## src/rtl/led_demux_sequencer.sv

```systemverilog
// LED demux sequencer: walks a registered 3-bit select across eight LEDs,
// dwelling a programmable number of clocks per position, in four sweep modes.
module led_demux_sequencer #(
  parameter int DIV_W = 24
) (
  input  logic             clk,
  input  logic             rst_n,
  input  logic             start,
  input  logic             stop,
  input  logic [1:0]       mode,
  input  logic [DIV_W-1:0] dwell,
  input  logic             x_in,
  output logic [2:0]       sel,
  output logic             x_out,
  output logic [7:0]       LED,
  output logic             busy,
  output logic             done
);

  typedef enum logic {IDLE, RUN} state_t;

  localparam logic [1:0] MODE_UP     = 2'b00;
  localparam logic [1:0] MODE_WRAP   = 2'b01;
  localparam logic [1:0] MODE_BOUNCE = 2'b10;
  localparam logic [1:0] MODE_DOWN   = 2'b11;

  state_t           state_q, state_d;
  logic [2:0]       sel_d;
  logic [DIV_W-1:0] cnt_q, cnt_d;
  logic [DIV_W-1:0] dwell_q, dwell_d;
  logic [1:0]       mode_q, mode_d;
  logic             dir_q, dir_d;   // 1 = stepping down
  logic             done_d;
  logic             finish;

  always_comb begin
    // NOTE: every signal gets a default before any branch, so no path leaves a
    // value unassigned and no latch is inferred.
    state_d = state_q;
    sel_d   = sel;
    cnt_d   = cnt_q;
    dwell_d = dwell_q;
    mode_d  = mode_q;
    dir_d   = dir_q;
    done_d  = 1'b0;
    finish  = 1'b0;

    case (state_q)
      IDLE: begin
        sel_d = 3'd0;
        cnt_d = '0;
        if (start && !stop) begin
          state_d = RUN;
          mode_d  = mode;
          dwell_d = (dwell == '0) ? DIV_W'(1) : dwell;
          sel_d   = (mode == MODE_DOWN) ? 3'd7 : 3'd0;
          dir_d   = (mode == MODE_DOWN);
        end
      end
      RUN: begin
        if (stop) begin
          state_d = IDLE;
          sel_d   = 3'd0;
          cnt_d   = '0;
          dir_d   = 1'b0;
        end else if (cnt_q == dwell_q - DIV_W'(1)) begin
          cnt_d = '0;
          case (mode_q)
            MODE_UP:   if (sel == 3'd7) finish = 1'b1; else sel_d = sel + 3'd1;
            MODE_DOWN: if (sel == 3'd0) finish = 1'b1; else sel_d = sel - 3'd1;
            MODE_WRAP: sel_d = sel + 3'd1;
            MODE_BOUNCE: begin
              // Turn around at an endpoint only after it has had its dwell.
              if (!dir_q) begin
                if (sel == 3'd7) begin
                  sel_d = 3'd6;
                  dir_d = 1'b1;
                end else begin
                  sel_d = sel + 3'd1;
                end
              end else begin
                if (sel == 3'd0) begin
                  sel_d = 3'd1;
                  dir_d = 1'b0;
                end else begin
                  sel_d = sel - 3'd1;
                end
              end
            end
            default: sel_d = sel;
          endcase
          if (finish) begin
            state_d = IDLE;
            sel_d   = 3'd0;
            dir_d   = 1'b0;
            done_d  = 1'b1;
          end
        end else begin
          cnt_d = cnt_q + DIV_W'(1);
        end
      end
      default: state_d = IDLE;
    endcase
  end

  // NOTE: state registers use non-blocking assignments so every flop samples
  // the pre-edge values regardless of statement order.
  always_ff @(posedge clk or negedge rst_n) begin
    if (!rst_n) begin
      state_q <= IDLE;
      sel     <= 3'd0;
      cnt_q   <= '0;
      dwell_q <= DIV_W'(1);
      mode_q  <= MODE_UP;
      dir_q   <= 1'b0;
      done    <= 1'b0;
    end else begin
      state_q <= state_d;
      sel     <= sel_d;
      cnt_q   <= cnt_d;
      dwell_q <= dwell_d;
      mode_q  <= mode_d;
      dir_q   <= dir_d;
      done    <= done_d;
    end
  end

  assign busy  = (state_q == RUN);
  assign x_out = busy & x_in;

  always_comb begin
    LED = x_out ? (8'b1 << sel) : 8'h00;
  end

endmodule
```

## config.mk

```make
export PLATFORM = asap7
export DESIGN_NAME = led_demux_sequencer
export DESIGN_NICKNAME = d
export VERILOG_FILES = /design/src/rtl/led_demux_sequencer.sv
export SDC_FILE = /design/constraint.sdc
export NUM_CORES = 1
export LEC_CHECK = 0
export BUFFER_PORTS_ARGS = -buffer_cell BUFx2_ASAP7_75t_R
export CAP_MARGIN = 20
export CORE_UTILIZATION = 39
export CORNER = TC
export CTS_CLUSTER_DIAMETER = 50
export DETAILED_ROUTE_END_ITERATION = 7
export GPL_TIMING_DRIVEN = 0
export PLACE_DENSITY_LB_ADDON = 0.1
export SLEW_MARGIN = 20
export SYNTH_ARGS = -nofsm -noshare
export SYNTH_HDL_FRONTEND = slang
export SYNTH_SLANG_ARGS = --single-unit
```

## constraint.sdc

```tcl
# times in ps, capacitances in fF
create_clock -name clk -period 570 [get_ports clk]
set_input_delay 85.5 -clock clk [delete_from_list [all_inputs] [get_ports clk]]
set_output_delay 85.5 -clock clk [all_outputs]
set_load 5 [all_outputs]
```

## asap7_excerpts/config.mk

```make
# From asap7/config.mk (excerpt)
# A value set with ?= is a default, which the design's own settings replace.
export DONT_USE_CELLS          = *x1p*_ASAP7* *xp*_ASAP7*
export DONT_USE_CELLS          += SDF* ICG*
export IO_PLACER_H             ?= M4
export IO_PLACER_V             ?= M5
export MIN_ROUTING_LAYER       ?= M2
export MIN_CLK_ROUTING_LAYER   ?= M4
export MAX_ROUTING_LAYER       ?= M7
```

## asap7_excerpts/tech.lef

```lef
# From asap7/lef/asap7_tech_1x_201209.lef (excerpt)
LAYER M2
  TYPE ROUTING ;
  DIRECTION HORIZONTAL ;
  WIDTH 0.018 ;
  PITCH 0.045 0.036 ;
END M2
LAYER M3
  TYPE ROUTING ;
  DIRECTION VERTICAL ;
  PITCH 0.036 ;
  WIDTH 0.018 ;
END M3
LAYER M4
  TYPE ROUTING ;
  DIRECTION HORIZONTAL ;
  PITCH 0.048 ;
  WIDTH 0.024 ;
END M4
LAYER M5
  TYPE ROUTING ;
  DIRECTION VERTICAL ;
  PITCH 0.048 ;
  WIDTH 0.024 ;
END M5
LAYER M6
  TYPE ROUTING ;
  DIRECTION HORIZONTAL ;
  PITCH 0.064 ;
  WIDTH 0.032 ;
END M6
LAYER M7
  TYPE ROUTING ;
  DIRECTION VERTICAL ;
  PITCH 0.064 ;
  WIDTH 0.032 ;
  TYPE ROUTING ;
  DIRECTION VERTICAL ;
END M7
# From asap7/lef/asap7sc7p5t_28_R_1x_220121a.lef (excerpt)
SITE asap7sc7p5t
  CLASS CORE ;
  SIZE 0.054 BY 0.270 ;
END asap7sc7p5t
```

## asap7_excerpts/setRC.tcl

```tcl
# From asap7/setRC.tcl (excerpt)
# kohm/um and fF/um, for estimates until the routed wires are extracted.
set_layer_rc -layer M2 -resistance 4.62311E-02 -capacitance 1.84542E-01
set_layer_rc -layer M3 -resistance 3.63251E-02 -capacitance 1.53955E-01
set_layer_rc -layer M4 -resistance 2.03083E-02 -capacitance 1.89434E-01
set_layer_rc -layer M5 -resistance 1.93005E-02 -capacitance 1.71593E-01
set_layer_rc -layer M6 -resistance 1.18619E-02 -capacitance 1.76146E-01
set_layer_rc -layer M7 -resistance 1.25311E-02 -capacitance 1.47030E-01
set_wire_rc -signal -resistance 3.23151E-02 -capacitance 1.73323E-01
set_wire_rc -clock -resistance 5.13971E-02 -capacitance 1.44549E-01
```

## asap7_excerpts/cells.lib

```liberty
/* An excerpt, not the whole library; the values are those that the flow read. Cells: for some kinds
   of gate, the type with the most instances after synthesis of run 1. It also covers part of the
   worst setup path after layout of run 1. Some of that path's arcs have their delay table, with
   only the index points near the path's slews and loads. Where several tables fit an arc's edges,
   the slowest sets its delay; tables that set no delay on this path are left out. Units and nominal
   conditions, the same in each file, are given once. Other cells, attributes and tables are
   omitted. */
/* asap7/lib/NLDM/asap7sc7p5t_AO_RVT_TT_nldm_211120.lib.gz */
library (asap7sc7p5t_AO_RVT_TT_nldm_211120) {
  delay_model : table_lookup;
  capacitive_load_unit (1,ff);
  leakage_power_unit : "1pW";
  time_unit : "1ps";
  voltage_unit : "1V";
  nom_temperature : 25;
  nom_voltage : 0.7;
  operating_conditions (PVT_0P7V_25C) {
    process : 1;
    temperature : 25;
    voltage : 0.7;
  }
  cell (AO21x1_ASAP7_75t_R) {
    area : 0.08748;
    leakage_power () {
      value : 121.333;
    }
    pin (Y) {
      direction : output;
      function : "(A1 * A2) + (B)";
    }
    pin (A1) {
      direction : input;
      capacitance : 0.556025;
      rise_capacitance : 0.556025;
      fall_capacitance : 0.547479;
    }
    pin (A2) {
      direction : input;
      capacitance : 0.57002;
      rise_capacitance : 0.57002;
      fall_capacitance : 0.56961;
    }
    pin (B) {
      direction : input;
      capacitance : 0.570737;
      rise_capacitance : 0.56451;
      fall_capacitance : 0.570737;
    }
  }
}
/* asap7/lib/NLDM/asap7sc7p5t_INVBUF_RVT_TT_nldm_220122.lib.gz */
library (asap7sc7p5t_INVBUF_RVT_TT_nldm_211120) {
  lu_table_template (delay_template_7x7_x1) {
    variable_1 : input_net_transition;
    variable_2 : total_output_net_capacitance;
  }
  cell (BUFx3_ASAP7_75t_R) {
    area : 0.08748;
    pin (Y) {
      direction : output;
      function : "A";
      timing () {
        related_pin : "A";
        timing_sense : positive_unate;
        timing_type : combinational;
        cell_fall (delay_template_7x7_x1) {
          index_1 ("10, 20");
          index_2 ("5.76, 11.52");
          values ( \
            "24.3236, 30.9962", \
            "27.9728, 34.4761" \
          );
        }
      }
    }
    pin (A) {
      direction : input;
      capacitance : 0.62959;
      rise_capacitance : 0.62959;
      fall_capacitance : 0.629566;
    }
  }
  cell (INVx1_ASAP7_75t_R) {
    area : 0.04374;
    leakage_power () {
      value : 51.1588;
    }
    pin (Y) {
      direction : output;
      function : "!A";
    }
    pin (A) {
      direction : input;
      capacitance : 0.619928;
      rise_capacitance : 0.619928;
      fall_capacitance : 0.619647;
    }
  }
}
/* asap7/lib/NLDM/asap7sc7p5t_SEQ_RVT_TT_nldm_220123.lib */
library (asap7sc7p5t_SEQ_RVT_TT_nldm_220123) {
  lu_table_template (delay_template_7x7) {
    variable_1 : input_net_transition;
    variable_2 : total_output_net_capacitance;
  }
  cell (DFFASRHQNx1_ASAP7_75t_R) {
    area : 0.37908;
    leakage_power () {
      value : 288.555;
    }
    pin (QN) {
      direction : output;
      function : "IQN";
      timing () {
        related_pin : "CLK";
        timing_sense : non_unate;
        timing_type : rising_edge;
        cell_fall (delay_template_7x7) {
          index_1 ("20, 40");
          index_2 ("1.44, 2.88, 5.76, 11.52");
          values ( \
            "63.2169, 72.3062, 85.7377, 107.359", \
            "68.8819, 77.9739, 91.4094, 113.046" \
          );
        }
      }
    }
    pin (CLK) {
      direction : input;
      capacitance : 0.462899;
      rise_capacitance : 0.462899;
      fall_capacitance : 0.461096;
    }
    pin (D) {
      direction : input;
      capacitance : 0.561679;
      rise_capacitance : 0.561679;
      fall_capacitance : 0.558755;
    }
    pin (RESETN) {
      direction : input;
      capacitance : 0.73979;
      rise_capacitance : 0.73979;
      fall_capacitance : 0.737324;
    }
    pin (SETN) {
      direction : input;
      capacitance : 1.07945;
      rise_capacitance : 1.07724;
      fall_capacitance : 1.07945;
    }
    ff (IQN,IQNN) {
      clear : "!SETN";
      clocked_on : "CLK";
      next_state : "!D";
      preset : "!RESETN";
    }
  }
}
/* asap7/lib/NLDM/asap7sc7p5t_SIMPLE_RVT_TT_nldm_211120.lib.gz */
library (asap7sc7p5t_SIMPLE_RVT_TT_nldm_211120) {
  lu_table_template (delay_template_7x7_x1) {
    variable_1 : input_net_transition;
    variable_2 : total_output_net_capacitance;
  }
  cell (AND2x4_ASAP7_75t_R) {
    area : 0.1458;
    pin (Y) {
      direction : output;
      function : "(A * B)";
      timing () {
        related_pin : "B";
        timing_sense : positive_unate;
        timing_type : combinational;
        cell_rise (delay_template_7x7_x1) {
          index_1 ("10, 20");
          index_2 ("2.88, 5.76");
          values ( \
            "20.1789, 23.7591", \
            "23.3771, 26.9482" \
          );
        }
      }
    }
    pin (A) {
      direction : input;
      capacitance : 1.02282;
      rise_capacitance : 1.02282;
      fall_capacitance : 1.00014;
    }
    pin (B) {
      direction : input;
      capacitance : 0.986417;
      rise_capacitance : 0.98545;
      fall_capacitance : 0.986417;
    }
  }
  cell (AND3x1_ASAP7_75t_R) {
    area : 0.08748;
    leakage_power () {
      value : 100.76;
    }
    pin (Y) {
      direction : output;
      function : "(A * B * C)";
    }
    pin (A) {
      direction : input;
      capacitance : 0.589755;
      rise_capacitance : 0.589102;
      fall_capacitance : 0.589755;
    }
    pin (B) {
      direction : input;
      capacitance : 0.553015;
      rise_capacitance : 0.553015;
      fall_capacitance : 0.541101;
    }
    pin (C) {
      direction : input;
      capacitance : 0.55229;
      rise_capacitance : 0.55229;
      fall_capacitance : 0.539277;
    }
  }
  cell (NAND2x1_ASAP7_75t_R) {
    area : 0.08748;
    leakage_power () {
      value : 91.2355;
    }
    pin (Y) {
      direction : output;
      function : "(!A) + (!B)";
    }
    pin (A) {
      direction : input;
      capacitance : 0.990183;
      rise_capacitance : 0.990183;
      fall_capacitance : 0.953971;
    }
    pin (B) {
      direction : input;
      capacitance : 0.990331;
      rise_capacitance : 0.988843;
      fall_capacitance : 0.990331;
    }
  }
  cell (OR3x1_ASAP7_75t_R) {
    area : 0.08748;
    pin (Y) {
      direction : output;
      function : "(A) + (B) + (C)";
      timing () {
        related_pin : "C";
        timing_sense : positive_unate;
        timing_type : combinational;
        cell_fall (delay_template_7x7_x1) {
          index_1 ("20, 40");
          index_2 ("1.44, 2.88");
          values ( \
            "34.7543, 40.6799", \
            "38.4776, 44.4442" \
          );
        }
      }
    }
    pin (A) {
      direction : input;
      capacitance : 0.591509;
      rise_capacitance : 0.591509;
      fall_capacitance : 0.589412;
    }
    pin (B) {
      direction : input;
      capacitance : 0.553062;
      rise_capacitance : 0.541743;
      fall_capacitance : 0.553062;
    }
    pin (C) {
      direction : input;
      capacitance : 0.553348;
      rise_capacitance : 0.540973;
      fall_capacitance : 0.553348;
    }
  }
  cell (OR5x1_ASAP7_75t_R) {
    area : 0.11664;
    pin (Y) {
      direction : output;
      function : "(A) + (B) + (C) + (D) + (E)";
      timing () {
        related_pin : "D";
        timing_sense : positive_unate;
        timing_type : combinational;
        cell_fall (delay_template_7x7_x1) {
          index_1 ("40, 80, 160");
          index_2 ("0.72, 1.44, 2.88");
          values ( \
            "51.3961, 55.9351, 63.1926", \
            "56.8545, 61.5112, 68.937", \
            "64.6444, 69.4907, 77.1637" \
          );
        }
      }
      timing () {
        related_pin : "E";
        timing_sense : positive_unate;
        timing_type : combinational;
        cell_fall (delay_template_7x7_x1) {
          index_1 ("20, 40, 80, 160");
          index_2 ("2.88, 5.76");
          values ( \
            "60.2208, 72.0801", \
            "63.4548, 75.3126", \
            "68.4875, 80.4544", \
            "75.1443, 87.3886" \
          );
        }
      }
    }
    pin (A) {
      direction : input;
      capacitance : 0.516661;
      rise_capacitance : 0.516661;
      fall_capacitance : 0.515297;
    }
    pin (B) {
      direction : input;
      capacitance : 0.469667;
      rise_capacitance : 0.458156;
      fall_capacitance : 0.469667;
    }
    pin (C) {
      direction : input;
      capacitance : 0.468006;
      rise_capacitance : 0.456165;
      fall_capacitance : 0.468006;
    }
    pin (D) {
      direction : input;
      capacitance : 0.468636;
      rise_capacitance : 0.457041;
      fall_capacitance : 0.468636;
    }
    pin (E) {
      direction : input;
      capacitance : 0.505944;
      rise_capacitance : 0.493509;
      fall_capacitance : 0.505944;
    }
  }
  cell (XOR2x2_ASAP7_75t_R) {
    area : 0.16038;
    pin (Y) {
      direction : output;
      function : "(A * !B) + (!A * B)";
      timing () {
        related_pin : "B";
        timing_sense : negative_unate;
        timing_type : combinational;
        when : "A";
        cell_rise (delay_template_7x7_x1) {
          index_1 ("10, 20, 40");
          index_2 ("1.44, 2.88, 5.76");
          values ( \
            "34.2749, 38.0655, 44.5554", \
            "37.7394, 41.5295, 48.0387", \
            "43.6157, 47.4716, 53.9766" \
          );
        }
      }
    }
    pin (A) {
      direction : input;
      capacitance : 0.920837;
      rise_capacitance : 0.839147;
      fall_capacitance : 0.920837;
    }
    pin (B) {
      direction : input;
      capacitance : 0.972031;
      rise_capacitance : 0.972031;
      fall_capacitance : 0.964337;
    }
  }
}
```

; Use of the excerpt's cells after synthesis of run 1
[synth_cells_by_type]
columns = cell, count, area_um2
row1 = DFFASRHQNx1, 56, 21.228
row2 = AND3x1, 38, 3.324
row3 = AO21x1, 35, 3.062
row4 = NAND2x1, 32, 2.799
row5 = INVx1, 24, 1.050
row6 = OR3x1, 17, 1.487
row7 = XOR2x2, 14, 2.245
row8 = OR5x1, 5, 0.583
row9 = BUFx3, 5, 0.437
row10 = AND2x4, 1, 0.146
row11 = other types (23), 185, 20.543
row12 = all cells, 412, 56.906

; Slew, load and delay along the final worst setup path of run 1
; Loads are pin plus wire capacitance. Wire resistance can move a delay away from a plain table lookup.
[layout_path_start]
path_kind = reg2reg
launch_clock_arrival_ps = 62.0
[layout_path_arcs]
columns = cell, arc, edge_in_out, wire_delay_in_ps, input_transition_ps, fanout, load_cap_fF, arc_delay_ps
row1 = DFFASRHQNx1, CLK->QN, rise->fall, 0.0, 31.8, 7, 5.26, 86.3
row2 = OR5x1, E->Y, fall->fall, 0.6, 55.9, 5, 4.18, 70.5
row3 = OR5x1, D->Y, fall->fall, 0.8, 42.6, 1, 0.97, 53.3
row4 = BUFx3, A->Y, fall->fall, 0.1, 18.2, 8, 6.19, 27.3
row5 = OR4x1, B->Y, fall->fall, 1.1, 19.7, 5, 4.67, 54.5
row6 = OR4x1, D->Y, fall->fall, 1.1, 43.6, 4, 3.21, 55.2
row7 = OR3x1, C->Y, fall->fall, 0.2, 32.3, 2, 1.79, 38.4
row8 = XOR2x2, B->Y, fall->rise, 0.2, 20.5, 1, 1.02, 36.7
row9 = AND2x4, B->Y, rise->rise, 0.1, 11.2, 1, 0.63, 17.8
[layout_path_end]
arrival_ps = 506.2
t_required_ps = 616.2
setup_slack_ps = 110.0

==> results_tabular.tex, run 1 <==
\begin{tabular}{lr}
\hline
Metric & Value \\
\hline
\multicolumn{2}{l}{\textbf{Setup path}} \\
Standard cell with the maximum stage delay on the critical path & DFFASRHQNx1\_ASAP7\_75t\_R \\
Worst Setup Path Type & reg2reg \\
Max stage delay on crit path & 86 ps \\
Setup slack on the worst flop-to-flop path & 110 ps \\
Worst setup path startpoint & cnt\_q[0] \\
Count of cells along the worst register-to-register path & 8 \\
Startpoint Class & flop \\
Critical Path RT & 616 ps \\
Worst Path Buf+Inv & 1 \\
Dominant delay contributor by cell family on the critical path & simple AND/OR/NAND/NOR gates \\
Reg-to-reg critical path startpoint & cnt\_q[0] \\
Type of element capturing the critical path & flop \\
Terminus of the critical flop-to-flop path & cnt\_q[23] \\
Cells along the critical path & OR5x1 > OR5x1 > BUFx3 > OR4x1 > OR4x1 > OR3x1 > XOR2x2 > AND2x4 \\
Critical path peak fanout & 8 \\
Worst EP arrival & 506 ps \\
Logic depth of the worst setup path including buffers & 8 \\
\multicolumn{2}{l}{\textbf{Global routing}} \\
Via count of the first global-routing pass & 4001 \\
Largest net degree at the start of global routing & 25 \\
Grt ovf & 0 \\
Wire length of the first global-routing pass & about 2 mm \\
GRT Total Usage & between 8 and 9\% \\
\multicolumn{2}{l}{\textbf{CTS}} \\
Number of buffers created by CTS & 5 \\
Cell at the root of the clock tree & BUFx4\_ASAP7\_75t\_R \\
CTS Sinks & 56 \\
Maximum level of the CTS H-tree & 2 \\
Clock tree from TritonCTS & built \\
Post-cts hold buffer count & 0 \\
Post-CTS setup-driven buffer insertion count & 0 \\
Buffers from clock root to sink, at most & 2 \\
Insertion delay of the later-clocked pin in the worst-skew pair & 62 ps \\
Clock-pin slew of the registers on the worst-case setup and hold paths & 32 ps \\
Quantity of gates resized following cts & 0 \\
\multicolumn{2}{l}{\textbf{Yosys}} \\
Commonest register cell after synthesis & DFFASRHQNx1\_ASAP7\_75t\_R \\
Count of yosys warnings during synthesis & 1 \\
Mapped cell area & 56.9 sq um \\
Post-synthesis cell type with the largest combined area & DFFASRHQNx1\_ASAP7\_75t\_R \\
Area share of the largest cell type after synthesis & 37.3\% \\
FFs w/ async S/R, synth & 100\% \\
Most common cell in the netlist & DFFASRHQNx1\_ASAP7\_75t\_R \\
Unique masters post-synth & 33 \\
Synth top area cells & DFFASRHQNx1\_ASAP7\_75t\_R, AND3x1\_ASAP7\_75t\_R, AO21x1\_ASAP7\_75t\_R, XNOR2x2\_ASAP7\_75t\_R, NAND2x1\_ASAP7\_75t\_R \\
Synth Register Bits & 56 \\
Synthesized instance count & between 400 and 500 \\
Most used standard cells in the synthesized netlist & DFFASRHQNx1\_ASAP7\_75t\_R, AND3x1\_ASAP7\_75t\_R, AO21x1\_ASAP7\_75t\_R, NAND2x1\_ASAP7\_75t\_R, INVx1\_ASAP7\_75t\_R \\
Per-instance average area after synthesis & approximately 0.14 sq um \\
Share of synthesized area occupied by flip-flops and latches & between 30\% and 40\% \\
\multicolumn{2}{l}{\textbf{Timing}} \\
Worst-case clock skew & 5.35 ps \\
Upper clock frequency limit & 2170 MHz \\
Final TNS setup & 0 ps \\
Post-route fraction of the period consumed by the critical path & 80.7\% \\
Fin. max-slew vios & 0 \\
Actual transition at the worst max-transition pin & between 80 and 90 ps \\
Hold Vio Cnt, Final & 0 \\
Clock period minus worst slack & roughly 460 ps \\
RSZ-0062 raised after global routing & false \\
Max transition margin & about three quarters \\
Worst slack on hold paths & 27.1 ps \\
Count of final setup violators & 0 \\
\multicolumn{2}{l}{\textbf{Drt}} \\
Via-to-Cell Ratio & 7.06 \\
Wire length reported by the detailed router & 1.30 mm \\
DR pass1 iterations & 3 \\
Post-DR wirelength/cell & approximately 2.1 microns \\
Wire length on M3 & 631 microns \\
Antenna violation net count after detailed routing & 0 \\
Detailed router's first-iteration violation count & 95 \\
Count of unresolved DRC violations after routing & 0 \\
Length of routed M4 wiring & roughly 100 microns \\
Detailed-routing wirelength on M2 & roughly 540 microns \\
Vias & 4302 \\
\multicolumn{2}{l}{\textbf{Placed design}} \\
Port Buffers & 44 \\
Total half-perimeter wirelength after legalization and detailed placement & between 1 and 1.5 mm \\
Weighted congestion reported at the end of routability-driven placement & 0.573 \\
Placed Instance Area & between 60 and 70 sq um \\
\multicolumn{2}{l}{\textbf{Floorplan}} \\
Die outline area & 198 sq um \\
IO Count & 45 \\
Number of placement rows & 44 \\
Area of the core & $\sim$140 sq um \\
Floorplan die height & $\sim$14 microns \\
Initial Util & 39.8\% \\
Die X-Extent & approximately 14 microns \\
\multicolumn{2}{l}{\textbf{Power and ir drop}} \\
Total power divided by cell area & 8620 nW/um\^{}2 \\
P\_leak & 45.9 nW \\
Peak supply drop & 1.92 mV \\
Post-route total power & 0.573 mW \\
\multicolumn{2}{l}{\textbf{Run}} \\
Number of max-capacitance violations reported & 0 \\
\multicolumn{2}{l}{\textbf{Min path}} \\
Worst min path class & in2async \\
\multicolumn{2}{l}{\textbf{Cells and area}} \\
Nets & 551 \\
Area delta synth->final & 16.9\% \\
Number of antenna repair diodes & 0 \\
Share of post-route cells with drive strength above 1 & between 30\% and 40\% \\
Fill count & 795 \\
Final std cell area, no fill & 66.5 sq um \\
Utilization after layout & 46.5\% \\
\multicolumn{2}{l}{\textbf{Status}} \\
Result of the run & finished, final reports clean \\
\hline
\end{tabular}
-- worst max-delay path by stage --
stage	end	slack, ps
floorplan	cnt_q[23]	145
global placement	cnt_q[23]	119
detailed placement	cnt_q[23]	118
CTS	cnt_q[23]	110
global route	cnt_q[23]	100
finish	cnt_q[23]	110
-- report_power, final --
part	internal [mW]	switching (mW)
Combinational	0.161	0.162
Sequential	0.140	0.0461
Clock	0.0258	0.0375
Total	0.327	0.246
-- layout make-up --
type | instances | area (sq um) | area share [%]
Multi-Input combinational cell | 309 | 32.8 | 49.4
Sequential cell | 56 | 21.2 | 31.9
Timing Repair Buffer | 46 | 3.79 | 5.70
Tap cell | 88 | 2.57 | 3.86
Tie cell | 56 | 2.45 | 3.68
Buffer | 22 | 1.75 | 2.63
Inverter | 24 | 1.05 | 1.58
Clock buffer | 7 | 0.787 | 1.18
Clock inverter | 1 | 0.0729 | 0.110
-- routing by layer --
layer | vias up | GRT usage, % | share of wire [%]
M1 | 1630 | - | -
M2 | 2441 | 19.7 | 41
M3 | 203 | 16.4 | 48
M4 | 28 | 1.84 | 7.9
M5 | 0 | 2.15 | 2.2
M6 | 0 | 0 | 0
M7 | - | 0 | 0
-- through the flow --
stage                     std cells  worst slack [ps]
final                           609               110
after global routing            609               100
after CTS                       609               110
after detailed placement        601               118
after global placement          599               119
after floorplan                 467               145
-- flip-flops by register name, indices dropped and copies added, names as in the netlist --
register / cells
busy: 1
done: 1
sel: 3
dwell_q: 24
dir_q: 1
cnt_q: 24
mode_q: 2
-- placed cells by master (no fill, tap or decap), types with 3 or more instances in the layout --
master                   count
AO211x2_ASAP7_75t_R          3
OA211x2_ASAP7_75t_R         12
AND3x1_ASAP7_75t_R          38
AO32x1_ASAP7_75t_R           5
OR5x1_ASAP7_75t_R            5
AOI211x1_ASAP7_75t_R         3
OAI21x1_ASAP7_75t_R          8
AO21x1_ASAP7_75t_R          35
BUFx4_ASAP7_75t_R            5
XOR2x2_ASAP7_75t_R          14
AOI21x1_ASAP7_75t_R          7
NAND3x1_ASAP7_75t_R          3
AND4x1_ASAP7_75t_R          22
OR4x1_ASAP7_75t_R            7
BUFx3_ASAP7_75t_R            5
NOR2x1_ASAP7_75t_R          21
XNOR2x2_ASAP7_75t_R         19
BUFx2_ASAP7_75t_R           61
NOR3x1_ASAP7_75t_R           3
OR3x1_ASAP7_75t_R           17
DFFASRHQNx1_ASAP7_75t_R     56
TIEHIx1_ASAP7_75t_R         56
AND2x2_ASAP7_75t_R          18
INVx1_ASAP7_75t_R           24
OR2x2_ASAP7_75t_R            9
NAND2x1_ASAP7_75t_R         32
OA21x2_ASAP7_75t_R          14
AND5x1_ASAP7_75t_R           8
-- logic make-up (layout without fill, tap and decap cells) --
group / Yosys count / in the layout / synth area share (%)
xor gates and xnor gates: 33 / 33 / 9.30
AOI/OAI and AO/OA: 91 / 91 / 17.6
and+or+nand+nor: 184 / 184 / 30.6
buffers and inverters: 46 / 100 / 4.92
other: 1 / 56 / 0.0769
DFF: 56 / 56 / 37.3
adders and majority gates: 1 / 1 / 0.231
Power figures use the tool's default switching activity.
==> inputs of run 2 (changes only) <==
clock period = 430 ps   (was 570 ps; I/O delays follow)
==> run 2 against run 1 <==
Compared with the run above: fmax grew 10%; core utilization increased by 1.4 points; cell area up 3.0%; clock-buffer cell count did not move; critical path depth rose by 1; critical path type unchanged.
==> results_tabular.tex, run 2 (synthesis gave the netlist of run 1 again) <==
\begin{tabular}{lr}
\hline
Metric & Value \\
\hline
\multicolumn{2}{l}{\textbf{Setup path}} \\
Type of element capturing the critical path & flop \\
Worst setup path startpoint & cnt\_q[1] \\
Startpoint Class & flop \\
Reg-to-reg critical path startpoint & cnt\_q[1] \\
Terminus of the critical flop-to-flop path & cnt\_q[23] \\
Count of cells along the worst register-to-register path & 9 \\
Critical path peak fanout & 8 \\
Max stage delay on crit path & 65 ps \\
Worst Setup Path Type & reg2reg \\
Worst Path Buf+Inv & 2 \\
Standard cell with the maximum stage delay on the critical path & DFFASRHQNx1\_ASAP7\_75t\_R \\
Worst EP arrival & 462 ps \\
Setup slack on the worst flop-to-flop path & 14 ps \\
Dominant delay contributor by cell family on the critical path & simple AND/OR/NAND/NOR gates \\
Critical Path RT & 476 ps \\
Cells along the critical path & BUFx6f > OR5x1 > OR5x1 > BUFx3 > OR4x1 > OR4x1 > OR3x1 > XOR2x2 > AND2x4 \\
\multicolumn{2}{l}{\textbf{Cells and area}} \\
Largest registers & cnt\_q x24, dwell\_q x24, sel x3 \\
Fill count & 808 \\
Leading cell type in the layout, fill and taps excluded & BUFx2\_ASAP7\_75t\_R \\
Number of antenna repair diodes & 0 \\
Final std cells w/o fill & between 600 and 700 \\
Utilization after layout & 47.9\% \\
Nets & 567 \\
Area delta synth->final & 20.4\% \\
Sequential cell area & about 21 sq um \\
Share of post-route cells with drive strength above 1 & a little over a third \\
Combined area of the multi-input logic cells & around 33 sq um \\
Commonest cells after routing, fill and taps aside & BUFx2\_ASAP7\_75t\_R, DFFASRHQNx1\_ASAP7\_75t\_R, TIEHIx1\_ASAP7\_75t\_R \\
\multicolumn{2}{l}{\textbf{Timing}} \\
Setup ws final & 13.6 ps \\
Hold Vio Cnt, Final & 0 \\
Fin. max-slew vios & 0 \\
Upper clock frequency limit & 2400 MHz \\
Count of final setup violators & 0 \\
Worst-case clock skew & 5.28 ps \\
Actual transition at the worst max-transition pin & 86.7 ps \\
Clock period minus worst slack & 416 ps \\
Max transition margin & 72.9\% \\
RSZ-0062 raised after global routing & false \\
Post-route fraction of the period consumed by the critical path & between 90\% and 100\% \\
\multicolumn{2}{l}{\textbf{Drt}} \\
Detailed router's first-iteration violation count & 82 \\
Via-to-Cell Ratio & 7.08 \\
Vias & roughly 4400 \\
Post-DR wirelength/cell & 2.13 microns \\
Antenna violation net count after detailed routing & 0 \\
Wire length reported by the detailed router & $\sim$1.3 mm \\
Count of unresolved DRC violations after routing & 0 \\
DR pass1 iterations & 3 \\
\multicolumn{2}{l}{\textbf{Floorplan}} \\
Number of placement rows & 44 \\
IO Count & 45 \\
Die X-Extent & 14.1 microns \\
Die outline area & 198 sq um \\
Area of the core & 143 sq um \\
Initial Util & 39.8\% \\
Floorplan die height & 14.1 microns \\
\multicolumn{2}{l}{\textbf{Placed design}} \\
Weighted congestion reported at the end of routability-driven placement & 0.573 \\
Port Buffers & 44 \\
Total half-perimeter wirelength after legalization and detailed placement & 1.02 mm \\
Inst Count DP & 601 \\
Dpl ws & -21.8 ps \\
\multicolumn{2}{l}{\textbf{Global routing}} \\
Grt ovf & 0 \\
Largest net degree at the start of global routing & 25 \\
M2 routing resource usage after global routing & 20.0\% \\
Wire length of the first global-routing pass & about 2.1 mm \\
M4 global-route usage & under 10\% \\
M3 Use GR & around 17\% \\
Via count of the first global-routing pass & just over 4000 \\
GRT Max-Usage Layer & M2 \\
GRT Total Usage & roughly 8.4\% \\
\multicolumn{2}{l}{\textbf{Run}} \\
Number of max-capacitance violations reported & 0 \\
\multicolumn{2}{l}{\textbf{Min path}} \\
Worst min path class & in2async \\
\multicolumn{2}{l}{\textbf{Power and ir drop}} \\
Post-route total power & 0.790 mW \\
P\_leak & between 40 and 50 nW \\
Peak supply drop & $\sim$2.6 mV \\
Total power divided by cell area & 11500 nW/um\^{}2 \\
\multicolumn{2}{l}{\textbf{CTS}} \\
CTS Sinks & 56 \\
Number of buffers created by CTS & 5 \\
Maximum level of the CTS H-tree & 2 \\
Clock tree from TritonCTS & built \\
Cell at the root of the clock tree & BUFx4\_ASAP7\_75t\_R \\
Buffers from clock root to sink, at most & 2 \\
Clock-pin slew of the registers on the worst-case setup and hold paths & 32 ps \\
Insertion delay of the later-clocked pin in the worst-skew pair & about 62 ps \\
\multicolumn{2}{l}{\textbf{Status}} \\
Result of the run & finished, final reports clean \\
\hline
\end{tabular}
==> run 2: cell count changes in the layout (fill, tap and decap cells not counted), sizes merged <==
cell,delta
BUF,+16
==> run 2: power by group <==
group | leakage [nW] | total (mW) | switching, mW | internal (mW)
clock | 1.05 | 0.0838 | 0.0495 | 0.0342
combinational | 38.8 | 0.467 | 0.232 | 0.236
sequential | 8.85 | 0.239 | 0.0539 | 0.185
total | 48.7 | 0.790 | 0.335 | 0.455
==> run 2: repair_timing <==
action | in CTS | in global routing
gates resized for setup | 5 | 5
hold buffers | 0 | 0
pin swaps | 2 | 2
setup buffers | 8 | 8
setup endpoints to repair | 11 | 10
==> run 2: metrics by stage <==
stage / instance area (sq um) / TNS [ps] / hold WS [ps]
after CTS: 67.6 / 0 / 6.57
after global placement: 65.1 / -133 / 68.9
after floorplan: 59.3 / 0 / 37.8
after detailed placement: 65.7 / -144 / 70.9
final: 68.5 / 0 / 6.39
after global routing: 68.5 / 0 / 4.09
==> run 2: worst max-delay path by stage <==
stage                      to  slack [ps]  depth (start not counted)
CTS                 cnt_q[21]           2                         10
finish              cnt_q[23]          14                          9
global route        cnt_q[21]           2                         11
detailed placement  cnt_q[23]         -22                          8
floorplan           cnt_q[23]           5                          8
global placement    cnt_q[23]         -21                          8
==> run 2: per-layer routing <==
| metal | wire length (microns) | vias to the layer above |
|---|---|---|
| M2 | 534 | 2501 |
| M3 | 649 | 231 |
| M4 | 115 | 30 |
| M5 | 30 | 0 |
| M7 | 0 | - |
| M6 | 0 | 0 |
| M1 | - | 1662 |
==> run 2: cell type report <==
cell class	instances	area share, %
sequential	56	31.0
timing repair buffer	62	7.58
clock inverter	1	0.106
multi-input combinational	309	48.7
tap	88	3.75
clock buffer	7	1.15
inverter	24	1.53
buffer	22	2.66
tie	56	3.58
==> inputs of run 3 (changes only) <==
CORE_ASPECT_RATIO = 1.75   (was unset)
HOLD_SLACK_MARGIN = 8.0   (was unset)
REMOVE_ABC_BUFFERS = 1   (was unset)
==> run 3 against run 2 <==
Compared with the run above: global-route usage decreased by 0.31 points; critical path depth down 1; first-iteration DRC count shrank 34%; largest power group unchanged; highest routed layer unchanged.
==> results_tabular.tex, run 3 (synthesis gave the netlist of run 1 again) <==
\begin{tabular}{lr}
\hline
Metric & Value \\
\hline
\multicolumn{2}{l}{\textbf{Status}} \\
Result of the run & finished, final reports clean \\
\multicolumn{2}{l}{\textbf{CTS}} \\
Clock-pin slew of the registers on the worst-case setup and hold paths & 35 ps \\
Insertion delay of the later-clocked pin in the worst-skew pair & about 62 ps \\
CTS Sinks & 56 \\
Buffers from clock root to sink, at most & 2 \\
Maximum level of the CTS H-tree & 2 \\
Clock tree from TritonCTS & built \\
Number of buffers created by CTS & 5 \\
Cell at the root of the clock tree & BUFx4\_ASAP7\_75t\_R \\
\multicolumn{2}{l}{\textbf{Cells and area}} \\
Number of antenna repair diodes & 0 \\
Commonest cells after routing, fill and taps aside & DFFASRHQNx1\_ASAP7\_75t\_R, TIEHIx1\_ASAP7\_75t\_R, BUFx2\_ASAP7\_75t\_R \\
Share of post-route cells with drive strength above 1 & 33.3\% \\
Fill count & $\sim$790 \\
Largest registers & cnt\_q x24, dwell\_q x24, sel x3 \\
Utilization after layout & a little under half \\
Final std cell area, no fill & 68.1 sq um \\
Final std cells w/o fill & 639 \\
Area delta synth->final & 19.7\% \\
Nets & 553 \\
\multicolumn{2}{l}{\textbf{Timing}} \\
Upper clock frequency limit & 2380 MHz \\
Setup ws final & a little over 10 ps \\
Fin. max-slew vios & 0 \\
Worst-case clock skew & 5.49 ps \\
Actual transition at the worst max-transition pin & around 120 ps \\
Clock period minus worst slack & 420 ps \\
Post-route fraction of the period consumed by the critical path & a little over nine tenths \\
Max transition margin & 63.4\% \\
Final TNS setup & 0 ps \\
Count of final setup violators & 0 \\
Hold Vio Cnt, Final & 0 \\
RSZ-0062 raised after global routing & false \\
Worst slack on hold paths & approximately 18 ps \\
\multicolumn{2}{l}{\textbf{Global routing}} \\
GRT Total Usage & 8.07\% \\
Wire length of the first global-routing pass & approximately 2.1 mm \\
Grt ovf & 0 \\
Via count of the first global-routing pass & between 4000 and 5000 \\
Largest net degree at the start of global routing & 22 \\
\multicolumn{2}{l}{\textbf{Drt}} \\
Count of unresolved DRC violations after routing & 0 \\
DR pass1 iterations & 3 \\
Post-DR wirelength/cell & a little over 2 microns \\
Via-to-Cell Ratio & 6.57 \\
Antenna violation net count after detailed routing & 0 \\
Detailed router's first-iteration violation count & 54 \\
Vias & 4198 \\
Wire length reported by the detailed router & 1.30 mm \\
\multicolumn{2}{l}{\textbf{Floorplan}} \\
Die outline area & approximately 200 sq um \\
Die X-Extent & 11.1 microns \\
Initial Util & between 40\% and 50\% \\
IO Count & 45 \\
Floorplan die height & 18.0 microns \\
Area of the core & between 100 and 150 sq um \\
Number of placement rows & 58 \\
\multicolumn{2}{l}{\textbf{Min path}} \\
Number of cells on the worst hold path & 2 \\
Worst min path class & in2reg \\
Worst Hold Launch & dwell[17] \\
Capture endpoint of the worst hold path & dwell\_q[17] \\
\multicolumn{2}{l}{\textbf{Power and ir drop}} \\
Total power divided by cell area & 11500 nW/um\^{}2 \\
Post-route total power & 0.780 mW \\
Peak supply drop & 2.60 mV \\
P\_leak & 47.7 nW \\
\multicolumn{2}{l}{\textbf{Placed design}} \\
Inst Count DP & between 600 and 700 \\
Port Buffers & 44 \\
Placed Instance Area & 65.4 sq um \\
Weighted congestion reported at the end of routability-driven placement & around 0.54 \\
Dpl ws & -74.1 ps \\
Total half-perimeter wirelength after legalization and detailed placement & 1.01 mm \\
\multicolumn{2}{l}{\textbf{Setup path}} \\
Critical path peak fanout & 10 \\
Startpoint Class & flop \\
Count of cells along the worst register-to-register path & 8 \\
Reg-to-reg critical path startpoint & dwell\_q[10] \\
Worst Setup Path Type & reg2reg \\
Terminus of the critical flop-to-flop path & cnt\_q[13] \\
Worst setup path startpoint & dwell\_q[10] \\
Setup slack on the worst flop-to-flop path & between 10 and 15 ps \\
Type of element capturing the critical path & flop \\
Worst EP arrival & between 400 and 500 ps \\
Critical Path RT & 490 ps \\
\multicolumn{2}{l}{\textbf{Run}} \\
Number of max-capacitance violations reported & 0 \\
\hline
\end{tabular}
-- run 3: critical path: stages, from the launching register on --
cell and delay [ps]:
DFFASRHQNx1_ASAP7_75t_R 84, AND4x2_ASAP7_75t_R 60, AND4x1_ASAP7_75t_R 49, AND5x1_ASAP7_75t_R 45, OR4x1_ASAP7_75t_R 23, AND5x1_ASAP7_75t_R 56, AOI21x1_ASAP7_75t_R 29, BUFx6f_ASAP7_75t_R 28
OA211x2_ASAP7_75t_R 39
-- run 3: worst max-delay path by stage --
stage | slack, ps | cells past startpoint | end
floorplan | -60 | 7 | cnt_q[13]
global placement | -128 | 7 | cnt_q[13]
detailed placement | -74 | 8 | cnt_q[13]
CTS | 2 | 7 | cnt_q[23]
global route | 2 | 8 | cnt_q[13]
finish | 10 | 8 | cnt_q[13]
-- run 3: repair_timing --
| action | CTS | global route |
|---|---|---|
| hold endpoints to repair | 3 | 0 |
| endpoints found under the setup margin | 30 | 2 |
| resized for setup | 4 | 0 |
| setup buffers | 14 | 4 |
| pin swaps | 4 | 1 |
| hold buffers | 1 | 0 |
-- run 3: power by group --
group          internal [mW]  switching [mW]
sequential             0.185          0.0738
clock                 0.0378          0.0511
combinational          0.226           0.205
-- run 3: layout make-up --
cell class,instances,area (sq um),area share [%]
well taps,116,3.38,4.97
tie cells,56,2.45,3.60
inverters,24,1.05,1.54
flip-flops and latches,56,21.2,31.2
clock buffers,7,0.860,1.26
clock inverters,1,0.0729,0.107
repair buffers,70,6.17,9.06
multi-input cells,309,32.9,48.3
-- run 3: layer usage --
metal | GRT usage, % | vias up | routed length, microns
M2 | 15.5 | 2390 | 436
M3 | 19.6 | 152 | 767
M6 | 0 | 0 | 0
M4 | 1.43 | 22 | 66
M5 | 2.04 | 0 | 31
M7 | 0 | - | 0
M1 | - | 1634 | -
